<file path="config.mk">
export PLATFORM = asap7
export DESIGN_NAME = mac_accumulator_block
export DESIGN_NICKNAME = d
export VERILOG_FILES = /design/src/rtl/mac_accumulator_block_pkg.sv /design/src/rtl/n_bit_adder.sv /design/src/rtl/mac_accumulator_block.sv
export SDC_FILE = /design/constraint.sdc
export NUM_CORES = 1
export LEC_CHECK = 0
export BUFFER_PORTS_ARGS = -buffer_cell BUFx4_ASAP7_75t_R
export CAP_MARGIN = 30
export CORE_UTILIZATION = 53
export CORNER = BC
export CTS_CLUSTER_DIAMETER = 15
export DETAILED_ROUTE_END_ITERATION = 10
export PLACE_DENSITY_LB_ADDON = 0.08
export SYNTH_ARGS = -nofsm -noshare
export SYNTH_HDL_FRONTEND = slang
export SYNTH_HIERARCHICAL = 1
export SYNTH_MINIMUM_KEEP_SIZE = 0
export SYNTH_SLANG_ARGS = --single-unit
export TNS_END_PERCENT = 100
</file>
<file path="constraint.sdc">
# times in ps, capacitances in fF
create_clock -name clk -period 1071 [get_ports clk]
set_input_delay 267.75 -clock clk [delete_from_list [all_inputs] [get_ports clk]]
set_output_delay 267.75 -clock clk [all_outputs]
set_load 1 [all_outputs]
</file>
<file path="src/rtl/mac_accumulator_block_pkg.sv">
// Shared encodings for the MAC accumulation stage: lane mode codes,
// the bypass bit position, FSM states and the per-mode carry gating.
package mac_accumulator_block_pkg;

  localparam logic [1:0] MAC_SINGLE     = 2'b00;
  localparam logic [1:0] MAC_DUAL       = 2'b01;
  localparam logic [1:0] MAC_QUAD       = 2'b10;
  localparam int unsigned MAC_BYPASS_BIT = 2;

  typedef enum logic [1:0] {
    ST_IDLE  = 2'b00,
    ST_ACCUM = 2'b01,
    ST_DONE  = 2'b10
  } mac_acc_state_t;

  // Carry enables for the lane boundaries {2->3, 1->2, 0->1}.
  // Dual pairs lanes 0/1 and 2/3; quad chains all four; 11 acts as single.
  function automatic logic [2:0] mac_carry_en(input logic [1:0] mode);
    logic [2:0] en;
    en = '0;
    case (mode)
      MAC_DUAL: en = 3'b101;
      MAC_QUAD: en = 3'b111;
      default:  en = 3'b000;
    endcase
    return en;
  endfunction

endpackage

</file>
<file path="src/rtl/n_bit_adder.sv">
// N-bit ripple-style adder lane with carry in/out; four of these form the
// accumulator carry chain.
module n_bit_adder #(
  parameter int N = 32
) (
  input  logic [N-1:0] a,
  input  logic [N-1:0] b,
  input  logic         cin,
  output logic [N-1:0] sum,
  output logic         cout
);

  // Full-width add; carry-out is the extra top bit.
  always_comb begin
    {cout, sum} = {1'b0, a} + {1'b0, b} + {{N{1'b0}}, cin};
  end

endmodule

</file>
<file path="src/rtl/mac_accumulator_block.sv">
// Accumulation stage behind the MAC combiner: sums a programmable window of
// four-lane samples, with the lane carry chain gated by single/dual/quad mode,
// and presents the window result on a valid/ready output.
module mac_accumulator_block
  import mac_accumulator_block_pkg::*;
#(
  parameter int MAC_CONF_WIDTH = 3,
  parameter int MAC_MIN_WIDTH  = 8,
  parameter int MAC_ACC_WIDTH  = 4 * MAC_MIN_WIDTH,
  parameter int MAC_CNT_WIDTH  = 8
) (
  input  logic                      clk,
  input  logic                      rst,
  input  logic                      en,
  input  logic [MAC_CONF_WIDTH-1:0] cfg,
  input  logic [MAC_CNT_WIDTH-1:0]  len,
  input  logic                      start,
  input  logic [MAC_ACC_WIDTH-1:0]  init0,
  input  logic [MAC_ACC_WIDTH-1:0]  init1,
  input  logic [MAC_ACC_WIDTH-1:0]  init2,
  input  logic [MAC_ACC_WIDTH-1:0]  init3,
  input  logic                      in_valid,
  input  logic [MAC_ACC_WIDTH-1:0]  in0,
  input  logic [MAC_ACC_WIDTH-1:0]  in1,
  input  logic [MAC_ACC_WIDTH-1:0]  in2,
  input  logic [MAC_ACC_WIDTH-1:0]  in3,
  output logic                      in_ready,
  output logic                      out_valid,
  input  logic                      out_ready,
  output logic [MAC_ACC_WIDTH-1:0]  acc0,
  output logic [MAC_ACC_WIDTH-1:0]  acc1,
  output logic [MAC_ACC_WIDTH-1:0]  acc2,
  output logic [MAC_ACC_WIDTH-1:0]  acc3,
  output logic                      busy
);

  mac_acc_state_t state_q, state_d;

  logic [MAC_ACC_WIDTH-1:0] acc_q0, acc_q1, acc_q2, acc_q3;
  logic [MAC_ACC_WIDTH-1:0] sum0, sum1, sum2, sum3;
  logic [MAC_CNT_WIDTH-1:0] cnt_q;
  logic [MAC_CNT_WIDTH-1:0] last_q;
  logic [MAC_CNT_WIDTH-1:0] last_d;
  logic [1:0]               mode_q;
  logic [2:0]               carry_en;
  logic                     cout0, cout1, cout2;
  logic                     unused_cout3;
  logic                     accept;
  logic                     last_sample;
  logic                     load;

  assign carry_en = mac_carry_en(mode_q);

  n_bit_adder #(.N(MAC_ACC_WIDTH)) u_lane0 (
    .a(acc_q0), .b(in0), .cin(1'b0),                 .sum(sum0), .cout(cout0)
  );
  n_bit_adder #(.N(MAC_ACC_WIDTH)) u_lane1 (
    .a(acc_q1), .b(in1), .cin(cout0 & carry_en[0]),  .sum(sum1), .cout(cout1)
  );
  n_bit_adder #(.N(MAC_ACC_WIDTH)) u_lane2 (
    .a(acc_q2), .b(in2), .cin(cout1 & carry_en[1]),  .sum(sum2), .cout(cout2)
  );
  n_bit_adder #(.N(MAC_ACC_WIDTH)) u_lane3 (
    .a(acc_q3), .b(in3), .cin(cout2 & carry_en[2]),  .sum(sum3), .cout(unused_cout3)
  );

  // Handshake and window-control decode; en gates every transfer.
  always_comb begin
    accept      = in_ready & in_valid;
    last_sample = accept & (cnt_q == last_q);
    load        = en & start &
                  ((state_q == ST_IDLE) | ((state_q == ST_DONE) & out_ready));
    // Index of the final sample: bypass and len=0 both collapse to one sample.
    if (cfg[MAC_BYPASS_BIT] || (len == '0)) begin
      last_d = '0;
    end else begin
      last_d = len - 1'b1;
    end
  end

  // State register.
  always_ff @(posedge clk or negedge rst) begin
    if (!rst) begin
      state_q <= ST_IDLE;
    end else begin
      state_q <= state_d;
    end
  end

  // Next-state logic.
  always_comb begin
    state_d = state_q;
    if (en) begin
      case (state_q)
        ST_IDLE:  if (start) state_d = ST_ACCUM;
        ST_ACCUM: if (last_sample) state_d = ST_DONE;
        ST_DONE:  if (out_ready) state_d = start ? ST_ACCUM : ST_IDLE;
        default:  state_d = ST_IDLE;
      endcase
    end
  end

  // Moore outputs decoded from state.
  always_comb begin
    in_ready  = en && (state_q == ST_ACCUM);
    out_valid = (state_q == ST_DONE);
    busy      = (state_q != ST_IDLE);
  end

  // Accumulator, window counter, latched config and result registers.
  always_ff @(posedge clk or negedge rst) begin
    if (!rst) begin
      acc_q0 <= '0;
      acc_q1 <= '0;
      acc_q2 <= '0;
      acc_q3 <= '0;
      acc0   <= '0;
      acc1   <= '0;
      acc2   <= '0;
      acc3   <= '0;
      cnt_q  <= '0;
      last_q <= '0;
      mode_q <= MAC_SINGLE;
    end else if (load) begin
      acc_q0 <= init0;
      acc_q1 <= init1;
      acc_q2 <= init2;
      acc_q3 <= init3;
      cnt_q  <= '0;
      last_q <= last_d;
      mode_q <= cfg[1:0];
    end else if (accept) begin
      acc_q0 <= sum0;
      acc_q1 <= sum1;
      acc_q2 <= sum2;
      acc_q3 <= sum3;
      cnt_q  <= cnt_q + 1'b1;
      if (last_sample) begin
        acc0 <= sum0;
        acc1 <= sum1;
        acc2 <= sum2;
        acc3 <= sum3;
      end
    end
  end

endmodule

</file>
# Word-level counts from Yosys, hierarchy flattened
# Index checks and enable logic that the tools add are counted.
# totals
ff_bits	276
input_bits	273
output_inout_bits	131
# classes
add_sub_neg	9
eq_ne	8
mux	17
bitwise	10
n_reduce_logical	8
# op_table
cell	count
$mux 32	8
$add 32x32->33	3
$add 33x1->33	2
$add 32x1->32	1
$add 32x32->32	1
$mux 8	3
$add 8x1->8 const B	1
$and 1x1->1	8
$eq 8x8->1	1
$logic_not 8->1	1
$sub 8x1->8 const B	1
$mux 2	3
$pmux 2 s3	1
$pmux 3 s2	1
$eq 2x1->1 const B	2
$eq 2x2->1 const B	2
$ne 2x2->1 const B	2
$reduce_and 4->1	1
$reduce_bool 2->1	2
$reduce_and 3->1	1
$logic_not 2->1	1
$ne 2x1->1 const B	1
$logic_and 1x1->1	1
$logic_or 1x1->1	1
3 further kinds	3

# Logic depth before layout (Yosys ltp)
# Gate-level depths: netlist of the first run.
# logic_depth
word_depth	10
depth_mapped	49
ltp_nobuf	49

# Hierarchy
# The synthesis of the first run kept the hierarchy.
# modules_own_cells
mod	n_inst	cells_each	area_per_inst_um2	seq_area_each_um2
mac_accumulator_block	1	1262	190.590	104.626
n_bit_adder (u_lane1 ...)	3	269	31.551	0.000
n_bit_adder (u_lane0)	1	310	34.715	0.000

# Worst setup path before layout of the first run
# OpenSTA, ideal clock, no wires.
# synth_path
path_type	input to register
startpoint	input port in0[0]
endpoint	register acc3[20]
setup_time_ps	14.6
arrival_time_ps	1172.9
required_time_ps	1056.4
path_slack_ps	-116.6
path_stages	48
path_cell_list	FAx1 -> INVx1 -> FAx1 -> INVx1 -> MAJx2 -> OA211x2 -> OA21x2 -> AO221x1 -> AO21x1 -> AO21x1 -> AND2x2 -> FAx1 -> INVx3 -> FAx1 -> INVx1 -> MAJx2 -> MAJx2 -> AO32x1 -> [12 not listed] -> AO21x1 -> AO211x2 -> AO21x2 -> AO21x1 -> AND2x2 -> FAx1 -> INVx3 -> FAx1 -> INVx1 -> MAJx2 -> MAJx2 -> AO32x1 -> AO21x1 -> AO21x1 -> AO221x1 -> XOR2x2 -> AND4x1 -> AO21x2
# synth_between
elab_chain_cells	7
# synth_lines
item	line_no	source
start: declaration	mac_accumulator_block.sv:23	input logic [MAC_ACC_WIDTH-1:0] in0,
$add 32x32->33	n_bit_adder.sv:15	{cout, sum} = {1'b0, a} + {1'b0, b} + {{N{1'b0}}, cin};
via cout0	mac_accumulator_block.sv:46	logic cout0, cout1, cout2;
$and 1x1->1	mac_accumulator_block.sv:58	.a(acc_q1), .b(in1), .cin(cout0 & carry_en[0]), .sum(sum1), .cout(cout1)
$add 33x1->33	n_bit_adder.sv:15	
via cout1	mac_accumulator_block.sv:46	
$and 1x1->1	mac_accumulator_block.sv:61	.a(acc_q2), .b(in2), .cin(cout1 & carry_en[1]), .sum(sum2), .cout(cout2)
$add 33x1->33	n_bit_adder.sv:15	
via cout2	mac_accumulator_block.sv:46	
$and 1x1->1	mac_accumulator_block.sv:64	.a(acc_q3), .b(in3), .cin(cout2 & carry_en[2]), .sum(sum3), .cout(unused_cout3)
$add 32x1->32	n_bit_adder.sv:15	
via sum3[20]	mac_accumulator_block.sv:40	logic [MAC_ACC_WIDTH-1:0] sum0, sum1, sum2, sum3;
end signal: assignment	mac_accumulator_block.sv:142	acc3 <= sum3;
end: declaration	mac_accumulator_block.sv:33	output logic [MAC_ACC_WIDTH-1:0] acc3,
# The timed path passes the listed nets, and every way through them passes these cells.
# A chain may end at the register's enable or synchronous reset.

# Worst setup path in the final report of the first run
# layout_path
startpoint	input port in0[0]
endpoint	register acc3[18]
# Same word-level chain as after synthesis.

==> results of run 1 <==
-- per-layer routing --
layer  part of all wire [%]  track usage, %
M2                       35           32.96
M7                        0               0
M5                      4.6           3.917
M4                       13           4.708
M3                       47           28.40
M6                        0               0
-- sequential cells by signal, indices dropped and copies added, names as in the netlist --
signal,flops
acc0,32
acc1,32
acc2,32
acc3,32
acc_q0,32
acc_q1,32
acc_q2,32
acc_q3,32
cnt_q,8
last_q,8
mode_q,2
state_q,2
-- worst max-delay path: cells and delay by family --
kind	cells	cell delay [ps]
compound gates	19	382
xor+xnor	1	25
simple gates	4	80
fa+ha+maj	15	315
buf+inv	10	111
-- how the worst max path moves through the flow --
stage                           to  cells past startpoint  slack (ps)
final                     acc3[18]                     49         -68
after global routing      acc3[26]                     49         -90
after detailed placement  acc3[20]                     49        -148
after global placement    acc3[20]                     49        -146
after CTS                 acc3[26]                     49         -63
after floorplan           acc3[20]                     48        -114
-- repair_timing --
| action | CTS | global route |
|---|---|---|
| gates resized for setup | 9 | 0 |
| hold endpoints to repair | 0 | 0 |
| pin swaps | 18 | 11 |
| setup buffers | 11 | 8 |
| cloned | 0 | 0 |
| setup endpoints to repair | 56 | 58 |
-- layout make-up --
class | count | area [µm²] | area share, %
Clock buffer | 28 | 6.940 | 1.795
Inverter | 301 | 13.27 | 3.431
Multi-Input combinational cell | 1672 | 190.0 | 49.14
Sequential cell | 276 | 104.6 | 27.05
Tap cell | 180 | 5.249 | 1.357
Tie cell | 277 | 12.12 | 3.133
Timing Repair Buffer | 539 | 54.49 | 14.09
-- per-stage QoR --
step | power [mW] | cell area [µm²] | hold slack, ps | util, % | cells
6_report | 3.191 | 386.7 | 41.11 | 64.91 | 3273
3_5_place_dp | 2.830 | 377.5 | 40.98 | 63.37 | 3228
2_1_floorplan | 2.417 | 331.6 | 38.11 | - | 2650
4_1_cts | 3.165 | 385.5 | 41.22 | 64.70 | 3264
3_3_place_gp | 2.816 | 376.8 | 39.74 | 63.26 | 3226
5_1_grt | 3.285 | 386.7 | 41.95 | 64.91 | 3273
-- report_power, final --
part / switching [mW] / total, mW / internal [mW] / leakage, nW
registers: 0.0630 / 0.662 / 0.599 / 30.0
clock network: 0.142 / 0.320 / 0.179 / 6.76
logic: 1.02 / 2.21 / 1.19 / 202
total: 1.22 / 3.19 / 1.97 / 239
==> flow_results.xml, run 1 <==
<?xml version="1.0" encoding="UTF-8"?>
<metrics>
  <group name="run_status">
    <metric name="status" unit="">finished, violations left</metric>
    <metric name="failing_checks" unit="">max-slew violations, negative setup slack</metric>
  </group>
  <group name="die">
    <metric name="core_area" unit="µm²">595.7</metric>
    <metric name="die-height" unit="µm">26.55</metric>
    <metric name="chipWidth" unit="µm">26.55</metric>
    <metric name="die_area" unit="µm²">705.0</metric>
    <metric name="pin_count" unit="">404</metric>
    <metric name="rows" unit="">90</metric>
    <metric name="start_util" unit="%">53.63</metric>
  </group>
  <group name="power_and_ir_drop">
    <metric name="vdd.ir_drop.worst" unit="mV">2.247</metric>
    <metric name="cellLeakagePower" unit="nW">239.2</metric>
    <metric name="power_density" unit="nW/µm²">8252</metric>
  </group>
  <group name="worst_setup_path">
    <metric name="critPathRequiredTime" unit="ps">1122</metric>
    <metric name="cpPeakStageDelay" unit="ps">29</metric>
    <metric name="critical_path.reg2reg.endpoint" unit="">acc3[28]</metric>
    <metric name="cp_max_fo" unit="">3</metric>
    <metric name="timing.rr.start" unit="">acc_q0[0]</metric>
    <metric name="cell_seen_most_often_among_critical_path_stages" unit="">FAx1</metric>
    <metric name="r2r_setup_slk" unit="ps">90</metric>
    <metric name="worstPathArrival" unit="ps">1190</metric>
    <metric name="worst-r2r-cell-count" unit="">50</metric>
    <metric name="startpoint_types" unit="">input pin</metric>
    <metric name="timing.critical_path.from" unit="">in0[0]</metric>
    <metric name="slowest_stage_cell_cp" unit="">AO221x2</metric>
    <metric name="critPathCaptureType" unit="">flop</metric>
    <metric name="criticalPathCategory" unit="">input pin to flop</metric>
  </group>
  <group name="routing">
    <metric name="finalWirelength" unit="mm">8.668</metric>
    <metric name="firstDrtPassIters" unit="">7</metric>
    <metric name="drc" unit="">0</metric>
    <metric name="wl_m2" unit="mm">3.037</metric>
    <metric name="route.vias.total" unit="">26330</metric>
    <metric name="vias_per_cell" unit="">8.046</metric>
    <metric name="wl_m4" unit="mm">1.170</metric>
    <metric name="wl_m3" unit="mm">4.060</metric>
    <metric name="drt.antenna.violating_nets" unit="">0</metric>
    <metric name="initial_drc_count" unit="">613</metric>
    <metric name="wl_per_cell" unit="µm">2.648</metric>
  </group>
  <group name="global_route">
    <metric name="global_route.usage.total" unit="%">14.27</metric>
    <metric name="grt_first_pass_wirelength" unit="mm">13.00</metric>
    <metric name="via_count_of_the_first_global_routing_pass" unit="">23850</metric>
    <metric name="total_congestion_overflow_after_global_routing" unit="">0</metric>
    <metric name="grt_start_max_net_pins" unit="">129</metric>
  </group>
  <group name="clocking">
    <metric name="clkTransAtPathRegs" unit="ps">11</metric>
    <metric name="tritoncts" unit="">built</metric>
    <metric name="clk_path_buf_depth" unit="">3</metric>
    <metric name="number_of_levels_in_the_clock_h_tree" unit="">1</metric>
    <metric name="clk_root_buffer_cell" unit="">BUFx8</metric>
    <metric name="cts_hold_buf" unit="">0</metric>
    <metric name="cts-buffers-inserted" unit="">18</metric>
    <metric name="cts_sinks" unit="">276</metric>
    <metric name="clk_latency" unit="ps">69</metric>
  </group>
  <group name="hold_path">
    <metric name="whs_path_depth" unit="">1</metric>
    <metric name="holdPathEnd" unit="">last_q[4]</metric>
    <metric name="hp-class" unit="">flop to flop</metric>
    <metric name="holdCritStartpoint" unit="">last_q[4]</metric>
  </group>
  <group name="synthesis">
    <metric name="mappedNetlistArea" unit="µm²">319.5</metric>
    <metric name="post_synth_inst_count" unit="">2375</metric>
    <metric name="syn_area_per_cell" unit="µm²">0.1345</metric>
    <metric name="synth_warn" unit="">36</metric>
  </group>
  <group name="timing">
    <metric name="final.setup_skew" unit="ps">8.131</metric>
    <metric name="finalSetupTns" unit="ps">-2721</metric>
    <metric name="rsz0062_at_grt" unit="">yes</metric>
    <metric name="final_report_max_slew_violation_count" unit="">60</metric>
    <metric name="tightest_slew" unit="ps">393.1</metric>
    <metric name="max_freq" unit="MHz">877.9</metric>
    <metric name="final_period_minus_worst_setup_slack" unit="ps">1139</metric>
    <metric name="min_period_over_period" unit="%">106.4</metric>
    <metric name="setup_slack" unit="ps">-68.07</metric>
    <metric name="timing_hold_violations_final" unit="">0</metric>
    <metric name="max-slew-margin-rel" unit="%">-22.84</metric>
    <metric name="setup_viol_count_final" unit="">54</metric>
  </group>
  <group name="layout">
    <metric name="layout.cells.most_common_list" unit="">BUFx4 (401), INVx1 (297), DFFASRHQNx1 (276), TIEHIx1 (276), AO21x1 (253)</metric>
    <metric name="layout_commonest_cell" unit="">BUFx4</metric>
    <metric name="area_delta_synth_final" unit="%">21.04</metric>
    <metric name="num-nets-final" unit="">3366</metric>
    <metric name="post_route_cells_drive_above_1_share" unit="%">46.56</metric>
    <metric name="fill_cells" unit="">3288</metric>
    <metric name="antenna-diode-count" unit="">0</metric>
  </group>
  <group name="placed_design">
    <metric name="post-dp-hpwl" unit="mm">6.380</metric>
    <metric name="gp_congestion" unit="">0.6156</metric>
    <metric name="post-place-ws" unit="ps">-148.2</metric>
    <metric name="buffer_ports.inserted" unit="">403</metric>
  </group>
  <group name="run">
    <metric name="maxCapViolations" unit="">0</metric>
  </group>
</metrics>
No activity file was read; power rests on OpenSTA's default activity.
==> run 2: changes to the inputs <==
Settings changed: ABC_AREA from default to 1, CORE_UTILIZATION 53 to 54.
==> flow_results.xml, run 2 <==
<?xml version="1.0" encoding="UTF-8"?>
<metrics>
  <group name="run_status">
    <metric name="status" unit="">finished, final reports clean</metric>
  </group>
  <group name="layout">
    <metric name="stdcell_area" unit="µm²">457.3</metric>
    <metric name="non_filler_cells_in_the_finished_layout" unit="">4128</metric>
    <metric name="area_delta_synth_final" unit="%">15.29</metric>
    <metric name="utilization" unit="%">62.61</metric>
    <metric name="num-nets-final" unit="">4146</metric>
    <metric name="post_route_cells_drive_above_1_share" unit="%">33.45</metric>
    <metric name="antenna-diode-count" unit="">0</metric>
    <metric name="layout.cells.most_common_list" unit="">INVx1 (649), BUFx4 (402), NOR2x1 (306), NAND2x1 (284)</metric>
    <metric name="layout_commonest_cell" unit="">INVx1</metric>
    <metric name="fill_cells" unit="">4387</metric>
  </group>
  <group name="worst_setup_path">
    <metric name="criticalPathCategory" unit="">input pin to flop</metric>
    <metric name="critPathRequiredTime" unit="ps">1126</metric>
    <metric name="critPathCaptureType" unit="">flop</metric>
    <metric name="cpPeakStageDelay" unit="ps">35</metric>
    <metric name="startpoint_types" unit="">input pin</metric>
    <metric name="cell_seen_most_often_among_critical_path_stages" unit="">FAx1</metric>
    <metric name="worstPathArrival" unit="ps">1036</metric>
    <metric name="slowest_stage_cell_cp" unit="">FAx1</metric>
    <metric name="cp_max_fo" unit="">3</metric>
  </group>
  <group name="power_and_ir_drop">
    <metric name="power_density" unit="nW/µm²">8502</metric>
    <metric name="swShare" unit="%">47.79</metric>
    <metric name="cellLeakagePower" unit="nW">281.9</metric>
    <metric name="clock_power_share" unit="%">8.7</metric>
    <metric name="fraction_of_power_consumed_by_combinational_cells" unit="%">71.6</metric>
    <metric name="power.share.sequential" unit="%">19.7</metric>
    <metric name="netSwitchingPower" unit="mW">1.858</metric>
    <metric name="cellInternalPower" unit="mW">2.030</metric>
    <metric name="vdd.ir_drop.worst" unit="mV">6.343</metric>
  </group>
  <group name="synthesis">
    <metric name="synth_warn" unit="">36</metric>
    <metric name="mappedNetlistArea" unit="µm²">396.7</metric>
    <metric name="syn_area_per_cell" unit="µm²">0.1218</metric>
    <metric name="post_synth_inst_count" unit="">3258</metric>
  </group>
  <group name="global_route">
    <metric name="global_route.usage.total" unit="%">13.22</metric>
    <metric name="grt_most_used_layer" unit="">M2</metric>
    <metric name="grt_util_m2" unit="%">31.76</metric>
    <metric name="global_route.usage.m3" unit="%">26.56</metric>
    <metric name="grt_start_max_net_pins" unit="">136</metric>
    <metric name="globalRoutem4Util" unit="%">3.354</metric>
    <metric name="total_congestion_overflow_after_global_routing" unit="">0</metric>
    <metric name="via_count_of_the_first_global_routing_pass" unit="">26190</metric>
    <metric name="grt_first_pass_wirelength" unit="mm">14.43</metric>
  </group>
  <group name="die">
    <metric name="pin_count" unit="">404</metric>
    <metric name="die-height" unit="µm">29.10</metric>
    <metric name="core_area" unit="µm²">730.5</metric>
    <metric name="chipWidth" unit="µm">29.10</metric>
    <metric name="start_util" unit="%">54.31</metric>
    <metric name="die_area" unit="µm²">847.0</metric>
    <metric name="rows" unit="">100</metric>
  </group>
  <group name="timing">
    <metric name="tightest_slew" unit="ps">282.5</metric>
    <metric name="setup_slack" unit="ps">89.79</metric>
    <metric name="max-slew-margin-rel" unit="%">11.72</metric>
    <metric name="final_period_minus_worst_setup_slack" unit="ps">981.2</metric>
    <metric name="final.setup_skew" unit="ps">8.850</metric>
    <metric name="max_freq" unit="MHz">1019</metric>
    <metric name="setup_viol_count_final" unit="">0</metric>
    <metric name="final_report_max_slew_violation_count" unit="">0</metric>
    <metric name="timing_hold_violations_final" unit="">0</metric>
    <metric name="min_period_over_period" unit="%">91.62</metric>
    <metric name="rsz0062_at_grt" unit="">no</metric>
    <metric name="finalSetupTns" unit="ps">0</metric>
  </group>
  <group name="clocking">
    <metric name="number_of_levels_in_the_clock_h_tree" unit="">1</metric>
    <metric name="cts_sinks" unit="">276</metric>
    <metric name="clkTransAtPathRegs" unit="ps">15</metric>
    <metric name="clk_path_buf_depth" unit="">3</metric>
    <metric name="clk_latency" unit="ps">70</metric>
    <metric name="cts-buffers-inserted" unit="">18</metric>
    <metric name="cts_hold_buf" unit="">0</metric>
    <metric name="post_cts_resized" unit="">0</metric>
    <metric name="clk_root_buffer_cell" unit="">BUFx8</metric>
    <metric name="cts_setup_buffers" unit="">0</metric>
    <metric name="tritoncts" unit="">built</metric>
  </group>
  <group name="routing">
    <metric name="initial_drc_count" unit="">566</metric>
    <metric name="drc" unit="">0</metric>
    <metric name="firstDrtPassIters" unit="">5</metric>
    <metric name="finalWirelength" unit="mm">9.505</metric>
    <metric name="wl_per_cell" unit="µm">2.303</metric>
    <metric name="drt.antenna.violating_nets" unit="">0</metric>
    <metric name="route.vias.total" unit="">28570</metric>
    <metric name="vias_per_cell" unit="">6.920</metric>
  </group>
  <group name="placed_design">
    <metric name="numPlacedInstances" unit="">4096</metric>
    <metric name="post-place-ws" unit="ps">18.78</metric>
    <metric name="buffer_ports.inserted" unit="">403</metric>
    <metric name="post-dp-hpwl" unit="mm">7.416</metric>
    <metric name="placed_area" unit="µm²">449.3</metric>
    <metric name="gp_congestion" unit="">0.6144</metric>
  </group>
  <group name="hold_path">
    <metric name="hp-class" unit="">flop to flop</metric>
  </group>
  <group name="run">
    <metric name="maxCapViolations" unit="">0</metric>
  </group>
</metrics>
==> run 2: final cells by class <==
class,count,area (µm²),area share (%)
clock buffers,24,6.605,1.444
clock inverters,8,1.414,0.3093
inverters,709,32.08,7.014
multi-input cells,2168,249.8,54.63
flip-flops and latches,276,104.6,22.88
well taps,251,7.319,1.600
tie cells,277,12.12,2.649
repair buffers,415,43.33,9.475
==> run 2: critical path: cells and delay by family <==
| family | cells | cell delay (ps) |
|---|---|---|
| adder cells (fa/ha/maj) | 8 | 252 |
| AND/OR/NAND/NOR | 15 | 219 |
| AO/OA/AOI/OAI | 11 | 177 |
| buffers and inverters | 8 | 108 |
==> run 2: metrics by stage <==
stage / power (mW) / hold slack (ps)
after floorplan: 3.160 / 40.05
after global placement: 3.538 / 41.51
after detailed placement: 3.554 / 41.50
after CTS: 3.895 / 41.96
after global routing: 4.032 / 43.18
final: 3.888 / 42.04
==> run 2: routing by layer <==
metal	wire length, µm	part of all wire [%]
M2	3656	38
M3	4575	48
M4	935	9.8
M5	337	3.5
M6	0	0
M7	0	0
==> run 2: power by group through the flow <==
stage	registers, mW	logic [mW]	clock network [mW]
finish	0.767	2.78	0.337
global route	0.776	2.91	0.351
CTS	0.767	2.79	0.340
detailed placement	0.775	2.78	0
global placement	0.775	2.76	0
floorplan	0.758	2.40	0
==> run 2: worst paths after layout <==
kind	startpoint	end	slack, ps	cells after the start
setup reg to reg	acc_q0[0]	acc3[26]	252	42
hold / removal	last_q[4]	last_q[4]	42	1
hold reg to reg	last_q[4]	last_q[4]	42	1
min in group asynchronous	rst	acc3[11]	196	1
max in group asynchronous	rst	acc1[6]	676	2
setup / recovery	in0[0]	acc3[26]	90	42
==> run 3: changes to the inputs <==
Settings changed: BUFFER_PORTS_ARGS -buffer_cell BUFx4_ASAP7_75t_R to default, CORE_UTILIZATION 54 to 55, DONT_BUFFER_PORTS from default to 1.
Clock period 1071 ps to 843 ps, I/O delays scaled along.
==> flow_results.xml, run 3 (synthesis results as in run 2) <==
<?xml version="1.0" encoding="UTF-8"?>
<metrics>
  <group name="routing">
    <metric name="finalWirelength" unit="mm">9.133</metric>
    <metric name="vias_per_cell" unit="">7.131</metric>
    <metric name="drc" unit="">0</metric>
    <metric name="initial_drc_count" unit="">616</metric>
    <metric name="drt.antenna.violating_nets" unit="">0</metric>
    <metric name="firstDrtPassIters" unit="">5</metric>
    <metric name="wl_per_cell" unit="µm">2.419</metric>
    <metric name="wl_m2" unit="mm">3.284</metric>
    <metric name="route.vias.total" unit="">26930</metric>
    <metric name="wl_m4" unit="µm">925</metric>
    <metric name="wl_m3" unit="mm">4.425</metric>
  </group>
  <group name="layout">
    <metric name="layout_commonest_cell" unit="">INVx1</metric>
    <metric name="antenna-diode-count" unit="">0</metric>
    <metric name="layout.cells.most_common_list" unit="">INVx1 (645), NOR2x1 (306), NAND2x1 (284), DFFASRHQNx1 (276), TIEHIx1 (276)</metric>
    <metric name="num-nets-final" unit="">3800</metric>
    <metric name="post_route_cells_drive_above_1_share" unit="%">26.98</metric>
    <metric name="utilization" unit="%">58.70</metric>
    <metric name="area_delta_synth_final" unit="%">5.943</metric>
    <metric name="non_filler_cells_in_the_finished_layout" unit="">3776</metric>
  </group>
  <group name="die">
    <metric name="rows" unit="">99</metric>
    <metric name="die-height" unit="µm">28.86</metric>
    <metric name="pin_count" unit="">404</metric>
    <metric name="die_area" unit="µm²">832.6</metric>
    <metric name="start_util" unit="%">55.41</metric>
    <metric name="core_area" unit="µm²">715.9</metric>
    <metric name="chipWidth" unit="µm">28.86</metric>
  </group>
  <group name="clocking">
    <metric name="cts_hold_buf" unit="">0</metric>
    <metric name="cts_setup_buffers" unit="">0</metric>
    <metric name="number_of_levels_in_the_clock_h_tree" unit="">1</metric>
    <metric name="post_cts_resized" unit="">0</metric>
    <metric name="cts-buffers-inserted" unit="">18</metric>
    <metric name="clk_latency" unit="ps">69</metric>
    <metric name="clkTransAtPathRegs" unit="ps">12</metric>
    <metric name="clk_root_buffer_cell" unit="">BUFx8</metric>
    <metric name="cts_sinks" unit="">276</metric>
    <metric name="clk_path_buf_depth" unit="">3</metric>
    <metric name="tritoncts" unit="">built</metric>
  </group>
  <group name="global_route">
    <metric name="global_route.usage.total" unit="%">12.92</metric>
    <metric name="globalRoutem4Util" unit="%">4.138</metric>
    <metric name="total_congestion_overflow_after_global_routing" unit="">0</metric>
    <metric name="grt_most_used_layer" unit="">M2</metric>
    <metric name="grt_first_pass_wirelength" unit="mm">13.84</metric>
    <metric name="global_route.usage.m3" unit="%">26.59</metric>
    <metric name="grt_start_max_net_pins" unit="">277</metric>
    <metric name="grt_util_m2" unit="%">28.63</metric>
    <metric name="via_count_of_the_first_global_routing_pass" unit="">25430</metric>
  </group>
  <group name="power_and_ir_drop">
    <metric name="power_density" unit="nW/µm²">11230</metric>
    <metric name="total_power" unit="mW">4.719</metric>
    <metric name="cellLeakagePower" unit="nW">245.0</metric>
    <metric name="vdd.ir_drop.worst" unit="mV">6.839</metric>
  </group>
  <group name="worst_setup_path">
    <metric name="cpPeakStageDelay" unit="ps">35</metric>
    <metric name="critical_path.top_delay_family" unit="">simple AND/OR/NAND/NOR gates</metric>
    <metric name="cp_max_fo" unit="">3</metric>
    <metric name="slowest_stage_cell_cp" unit="">FAx1</metric>
    <metric name="startpoint_types" unit="">input pin</metric>
    <metric name="cell_seen_most_often_among_critical_path_stages" unit="">FAx1</metric>
    <metric name="worstPathArrival" unit="ps">857</metric>
    <metric name="critPathCaptureType" unit="">flop</metric>
    <metric name="critPathRequiredTime" unit="ps">892</metric>
    <metric name="criticalPathCategory" unit="">input pin to flop</metric>
    <metric name="cp.buffers_inverters" unit="">7</metric>
  </group>
  <group name="timing">
    <metric name="tightest_slew" unit="ps">321.6</metric>
    <metric name="timing_hold_violations_final" unit="">0</metric>
    <metric name="finalSetupTns" unit="ps">0</metric>
    <metric name="setup_viol_count_final" unit="">0</metric>
    <metric name="final_period_minus_worst_setup_slack" unit="ps">807.5</metric>
    <metric name="max-slew-margin-rel" unit="%">-0.4985</metric>
    <metric name="rsz0062_at_grt" unit="">no</metric>
    <metric name="final.setup_skew" unit="ps">7.908</metric>
    <metric name="max_freq" unit="MHz">1238</metric>
    <metric name="min_period_over_period" unit="%">95.79</metric>
    <metric name="final_report_max_slew_violation_count" unit="">7</metric>
    <metric name="setup_slack" unit="ps">35.48</metric>
  </group>
  <group name="placed_design">
    <metric name="post-dp-hpwl" unit="mm">7.243</metric>
    <metric name="numPlacedInstances" unit="">3744</metric>
    <metric name="gp_congestion" unit="">0.6112</metric>
    <metric name="buffer_ports.inserted" unit="">0</metric>
    <metric name="post-place-ws" unit="ps">-29.26</metric>
  </group>
  <group name="hold_path">
    <metric name="hp-class" unit="">flop to flop</metric>
  </group>
  <group name="run">
    <metric name="maxCapViolations" unit="">0</metric>
  </group>
  <group name="run_status">
    <metric name="failing_checks" unit="">max-slew violations</metric>
    <metric name="status" unit="">finished, violations left</metric>
  </group>
</metrics>
## run 3: cell types whose count changed in the layout (fill, tap and decap cells not counted), sizes merged
cell     change
BUF        -348
CKINVDC      -3
INV          +2
## run 3: worst paths after layout
path	from	end	slack, ps	depth (start not counted)
worst max-delay path	in0[0]	acc3[26]	35	41
worst max register to register	acc_q0[11]	acc3[26]	117	42
min in group asynchronous	rst	acc0[18]	124	0
worst min register to register	last_q[5]	last_q[5]	42	1
worst min-delay path	last_q[5]	last_q[5]	42	1
max in group asynchronous	rst	acc_q2[26]	577	1
## run 3: metrics by stage
| step | cell area (µm²) | hold slack (ps) |
|---|---|---|
| 2_1_floorplan | 408.8 | 40.05 |
| 5_1_grt | 420.3 | 43.46 |
| 3_3_place_gp | 411.8 | 42.29 |
| 4_1_cts | 419.1 | 42.87 |
| 6_report | 420.3 | 42.50 |
| 3_5_place_dp | 412.4 | 42.39 |
## run 3: power breakdown
group / internal [mW] / total [mW] / leakage (nW) / switching [mW]
sequential: 0.854 / 0.975 / 33.3 / 0.121
clock: 0.205 / 0.396 / 6.45 / 0.190
combinational: 1.36 / 3.35 / 205 / 1.99
total: 2.42 / 4.72 / 245 / 2.30
## run 3: routing by layer
layer / up-vias / part of all wire (%)
M7: - / 0
M6: 0 / 0.15
M5: 4 / 5.3
M4: 311 / 10
M3: 1434 / 48
M2: 14860 / 36
M1: 10320 / -
## run 3: layout make-up
| type | count | area [µm²] |
|---|---|---|
| clock buffers | 22 | 6.036 |
| well taps | 248 | 7.232 |
| multi-input cells | 2168 | 249.8 |
| fillers | 3991 | 295.7 |
| flip-flops and latches | 276 | 104.6 |
| inverters | 709 | 32.13 |
| clock inverters | 7 | 0.6124 |
| repair buffers | 69 | 7.669 |
| tie cells | 277 | 12.12 |
